File: src/rtl/hdc_feature_framer.sv
// Packs one channel sample per beat into NUM_CHANNEL-wide feature frames and
// presents them to the fusion core through a two-slot ping-pong buffer.
`ifndef TOTAL_NUM_CHANNEL
`define TOTAL_NUM_CHANNEL 8
`endif
`ifndef CHANNEL_WIDTH
`define CHANNEL_WIDTH 8
`endif

module hdc_feature_framer_lane #(
  parameter int W = 8
) (
  input  logic         clk,
  input  logic         rst,
  input  logic         wr_en,
  input  logic         wr_sel,
  input  logic [W-1:0] wr_data,
  input  logic         rd_sel,
  output logic [W-1:0] rd_data
);
  logic [1:0][W-1:0] slot;

  always_ff @(posedge clk or negedge rst)
    if (!rst)       slot <= '0;
    else if (wr_en) slot[wr_sel] <= wr_data;

  assign rd_data = slot[rd_sel];
endmodule

module hdc_feature_framer #(
  parameter int NUM_CHANNEL   = `TOTAL_NUM_CHANNEL,
  parameter int CHANNEL_WIDTH = `CHANNEL_WIDTH,
  parameter int ERR_CNT_WIDTH = 8
) (
  input  logic                               clk,
  input  logic                               rst,
  input  logic [CHANNEL_WIDTH-1:0]           sin_data,
  input  logic                               sin_last,
  input  logic                               sin_valid,
  output logic                               sin_ready,
  output logic [NUM_CHANNEL*CHANNEL_WIDTH-1:0] features_top,
  output logic                               fin_valid,
  input  logic                               fin_ready,
  output logic [ERR_CNT_WIDTH-1:0]           frame_err_cnt
);
  localparam int IDX_W = $clog2(NUM_CHANNEL);
  localparam logic [IDX_W-1:0] LAST_IDX = IDX_W'(NUM_CHANNEL - 1);

  logic [IDX_W-1:0] idx;
  logic             wr_ptr, rd_ptr;
  logic [1:0]       count;
  logic             accept, at_end, commit, misalign, pop;
  logic [NUM_CHANNEL-1:0][CHANNEL_WIDTH-1:0] lane_out;

  // Ready depends only on held-frame count; reset forces it low on the pin.
  assign sin_ready = rst && (count != 2'd2);
  assign fin_valid = (count != 2'd0);
  assign accept    = sin_valid && (count != 2'd2);
  assign at_end    = (idx == LAST_IDX);
  assign commit    = accept && at_end && sin_last;
  assign misalign  = accept && (at_end != sin_last);
  assign pop       = fin_valid && fin_ready;

  always_ff @(posedge clk or negedge rst)
    if (!rst) begin
      idx    <= '0;
      wr_ptr <= 1'b0;
    end else if (accept) begin
      idx <= (at_end || sin_last) ? '0 : idx + IDX_W'(1);
      if (commit) wr_ptr <= ~wr_ptr;
    end

  always_ff @(posedge clk or negedge rst)
    if (!rst) begin
      rd_ptr <= 1'b0;
      count  <= 2'd0;
    end else begin
      if (pop) rd_ptr <= ~rd_ptr;
      case ({commit, pop})
        2'b10:   count <= count + 2'd1;
        2'b01:   count <= count - 2'd1;
        default: count <= count;
      endcase
    end

  always_ff @(posedge clk or negedge rst)
    if (!rst)
      frame_err_cnt <= '0;
    else if (misalign && (frame_err_cnt != {ERR_CNT_WIDTH{1'b1}}))
      frame_err_cnt <= frame_err_cnt + ERR_CNT_WIDTH'(1);

  // count<2 whenever a beat is accepted, so wr_ptr never aliases the presented slot.
  for (genvar k = 0; k < NUM_CHANNEL; k++) begin : g_lane
    hdc_feature_framer_lane #(.W(CHANNEL_WIDTH)) u_lane (
      .clk     (clk),
      .rst     (rst),
      .wr_en   (accept && (idx == IDX_W'(k))),
      .wr_sel  (wr_ptr),
      .wr_data (sin_data),
      .rd_sel  (rd_ptr),
      .rd_data (lane_out[k])
    );
  end

  assign features_top = lane_out;
endmodule

File: config.mk
export PLATFORM = asap7
export DESIGN_NAME = hdc_feature_framer
export DESIGN_NICKNAME = d
export VERILOG_FILES = /design/src/rtl/hdc_feature_framer.sv
export SDC_FILE = /design/constraint.sdc
export NUM_CORES = 1
export LEC_CHECK = 0
export ABC_CLOCK_PERIOD_IN_PS = 630
export BUFFER_PORTS_ARGS = -buffer_cell BUFx4_ASAP7_75t_R
export CAP_MARGIN = 20
export CELL_PAD_IN_SITES_DETAIL_PLACEMENT = 0
export CELL_PAD_IN_SITES_GLOBAL_PLACEMENT = 2
export CORE_UTILIZATION = 41
export CORNER = WC
export CTS_CLUSTER_SIZE = 25
export DETAILED_ROUTE_END_ITERATION = 8
export GPL_ROUTABILITY_DRIVEN = 1
export GPL_TIMING_DRIVEN = 0
export PLACE_DENSITY_LB_ADDON = 0.1
export SETUP_SLACK_MARGIN = 40.0
export SLEW_MARGIN = 10
export SYNTH_ARGS = -nofsm -noshare
export SYNTH_HDL_FRONTEND = slang
export SYNTH_HIERARCHICAL = 1
export SYNTH_MINIMUM_KEEP_SIZE = 0
export SYNTH_SLANG_ARGS = --single-unit
File: constraint.sdc
# times in ps, capacitances in fF
create_clock -name clk -period 630 [get_ports clk]
set_input_delay 126 -clock clk [delete_from_list [all_inputs] [get_ports clk]]
set_output_delay 126 -clock clk [all_outputs]
set_load 1 [all_outputs]
==> flow_metrics.py <==
metrics = {
    "clock_tree": {
        "h-tree-depth": 4,
        "cts_num_sinks": 143,
        "ctsRootBufferMaster": "BUFx4",
        "cts_buffers": 17,
        "path_clk_slew_ps": 23,
        "cts_buffer_depth": 2,
        "cts_tree": "done",
        "insertion_delay_ps": 122,
    },
    "logic_synthesis": {
        "ys_ff_latch": 143,
        "yosysSeqAreaShare_pct": 50.60,
        "synth_flop_cell": "DFFASRHQNx1",
        "netlist_top_cells_area": "DFFASRHQNx1, OA21x2, NAND2x1",
        "synthArstFlopShare_pct": 100.0,
        "syn_inst": 735,
        "avgSynthCellArea_um2": 0.1458,
        "synth.top_cell.area_share_pct": 50.60,
        "ys.warnings.count": 40,
        "synth.distinct_cells": 26,
        "syn_area_um2": 107.1,
        "synth_top_cell_by_area": "DFFASRHQNx1",
    },
    "timing": {
        "rsz0062_at_grt": "true",
        "setup_tns_ps": 0,
        "final_hold_viol_count": 0,
        "slew_headroom_pct": 63.49,
        "maxSlewViolCount": 0,
        "worstMarginPinSlew_ps": 116.8,
        "period_share_pct": 91.96,
        "setup_viol": 0,
        "min_period_ps": 579.4,
        "worst_hold_slack_ps": 28.79,
        "fin_skew_ps": 7.333,
        "worst_slack_ps": 50.63,
        "fmax_mhz": 1726,
    },
    "detailed_routing": {
        "dr_total_vias": 7436,
        "wl_per_cell_um": 2.064,
        "drt_wl_total_um": 2328,
        "routed_via_density": 6.592,
        "post-route-drc-count": 0,
        "dr.pass1.iters": 4,
        "ant_nets": 0,
        "drtIter0Drc": 110,
    },
    "setup_path": {
        "crit_end": "features_top[21]",
        "startpoint": "rd_ptr$_DFFE_PN0P_",
        "reg2reg_to": "g_lane[0].u_lane/slot[10]$_DFFE_PN0P_",
        "worstSetupPathType": "register to primary output",
        "worst-r2r-cell-count": 9,
        "worstSetupEndpointType": "primary output",
        "worst_r2r_startpoint": "count[0]$_DFFE_PN0P_",
        "cp-start-kind": "register",
        "crit_arrival_ps": 453,
        "reg2reg_slack_ps": 148,
        "path_max_fanout": 10,
        "worstPathRequired_ps": 504,
    },
    "grt": {
        "grt_util_all_layers_pct": 8.777,
        "grt_pass1_wl_um": 3677,
        "grt_pass1_vias": 6999,
        "gr-total-overflow": 0,
        "grt_max_degree": 55,
    },
    "final_layout": {
        "layout.nets": 1011,
        "syn2layout_area_growth_pct": 24.62,
        "final_layout_size_suffix_gt1_share_pct": 32.67,
        "fin_area_um2": 133.5,
        "antennaDiodeCount": 0,
    },
    "floorplanning": {
        "core_um2": 256.3,
        "die_area_um2": 329.9,
        "start_util_pct": 41.79,
        "ios": 87,
        "die_h_um": 18.16,
        "rows": 59,
        "die_w_um": 18.16,
    },
    "placement": {
        "numPortBuffers": 85,
        "dpl_cell_area_um2": 126.3,
        "dp_slack_ps": 124.9,
        "post-dp-hpwl_um": 1571,
        "place_congestion": 0.5349,
    },
    "pwr": {
        "worst_ir_drop_vdd_uv": 2740,
        "p_leak_nw": 1438,
        "cellPowerDensity_nw_per_um2": 6376,
    },
    "run": {
        "max_cap_violations": 0,
    },
    "min_path": {
        "hold_path_class": "primary input to async pin",
    },
    "outcome": {
        "status": "completed",
    },
}
==> metrics by stage <==
step	total power, W	instances	utilization [%]
after detailed placement	0.0006329	1075	49.27
final	0.0008513	1128	52.08
after CTS	0.0008343	1107	51.29
after global routing	0.0008828	1128	52.08
after global placement	0.0006296	1072	48.81
after floorplan	0.0004954	869	-
==> worst max-delay path, cell delays in order, from the launching register on <==
cell and delay (ps):
DFFASRHQNx1 112, INVx4 46, BUFx6f 43, BUFx3 43
NAND2x1 18, OA21x2 28, BUFx4 40
==> placed cells by master (no fill, tap or decap) <==
cell,n
BUFx24,2
NAND2x2,8
AO21x1,68
OR4x1,4
AO22x1,1
NOR2x1,3
XNOR2x1,3
AND3x1,72
INVx4,3
AO221x1,1
BUFx10,19
AND2x2,5
INVx2,1
BUFx6f,17
OA21x2,130
NAND2x1,138
INVx1,86
XNOR2x2,5
BUFx12,1
BUFx8,3
BUFx3,9
INVx5,2
OR2x2,1
OAI21x1,6
AND4x1,4
TIEHIx1,143
INVx3,3
OA211x2,1
BUFx2,26
OR5x1,2
DFFASRHQNx1,143
OR3x1,6
BUFx12f,8
BUFx4f,1
BUFx4,85
==> synth_stat cells (all sizes together), types with 2 or more instances <==
cell / n
AO21: 68
TIEHI: 9
OR3: 6
OR5: 2
DFFASRHQN: 143
NOR2: 3
INV: 88
AND2: 5
XNOR2: 8
NAND2: 146
OR4: 4
AND4: 4
OA21: 130
AND3: 72
BUF: 37
OAI21: 6
==> area by class of cell <==
cell class | count | area [µm²]
buffer | 37 | 5.613
clock buffer | 24 | 4.476
clock inverter | 7 | 0.5978
fill | 1382 | 122.8
inverter | 88 | 3.907
multi-input combinational | 458 | 43.54
sequential | 143 | 54.21
tap | 118 | 3.441
tie | 143 | 6.255
timing repair buffer | 110 | 11.47
==> flip-flops by register name, summed over array words and instances (netlist names) <==
register	flops
count	2
wr_ptr	1
g_lane.u_lane/slot	128
idx	3
rd_ptr	1
frame_err_cnt	8
==> metal layers <==
layer / wire length [µm] / GRT usage [%] / up-vias
M1: - / - / 2769
M2: 925 / 20.84 / 4257
M3: 1180 / 17.99 / 357
M4: 176 / 2.388 / 53
M5: 46 / 1.725 / 0
M6: 0 / 0 / 0
M7: 0 / 0 / -
==> logic make-up (layout without fill, tap and decap cells) <==
logic type	Yosys count	count (layout)	synth area share, %
simple gates	243	243	20.44
other cells	9	143	0.3674
compound gates	207	207	18.96
buf+inv	125	266	8.397
flops	143	143	50.60
xor+xnor	8	8	1.238
==> how the worst min path moves through the flow <==
stage	startpoint	endpoint	slack (ps)	cells past startpoint
after floorplan	frame_err_cnt[7]$_DFFE_PN0P_	frame_err_cnt[7]$_DFFE_PN0P_	78	1
after global placement	frame_err_cnt[7]$_DFFE_PN0P_	frame_err_cnt[7]$_DFFE_PN0P_	81	1
after detailed placement	frame_err_cnt[7]$_DFFE_PN0P_	frame_err_cnt[7]$_DFFE_PN0P_	84	1
after CTS	rst	g_lane[6].u_lane/slot[3]$_DFFE_PN0P_	3	1
after global routing	rst	g_lane[6].u_lane/slot[3]$_DFFE_PN0P_	21	2
final	rst	g_lane[6].u_lane/slot[3]$_DFFE_PN0P_	29	2
==> repair_timing <==
| item | in CTS | in global routing |
|---|---|---|
| resized for setup | 2 | 17 |
| setup buffers | 1 | 20 |
| hold buffers | 0 | 1 |
| setup endpoints to repair | 64 | 16 |
| endpoints found under the hold margin | 0 | 2 |
==> power by group <==
group          switching, W  internal [W]  leakage [nW]
logic              0.000150      0.000239          1000
clock network     0.0000810      0.000118           100
registers         0.0000341      0.000228           334
total              0.000265      0.000585          1440
(Power assumes the default switching activity.)
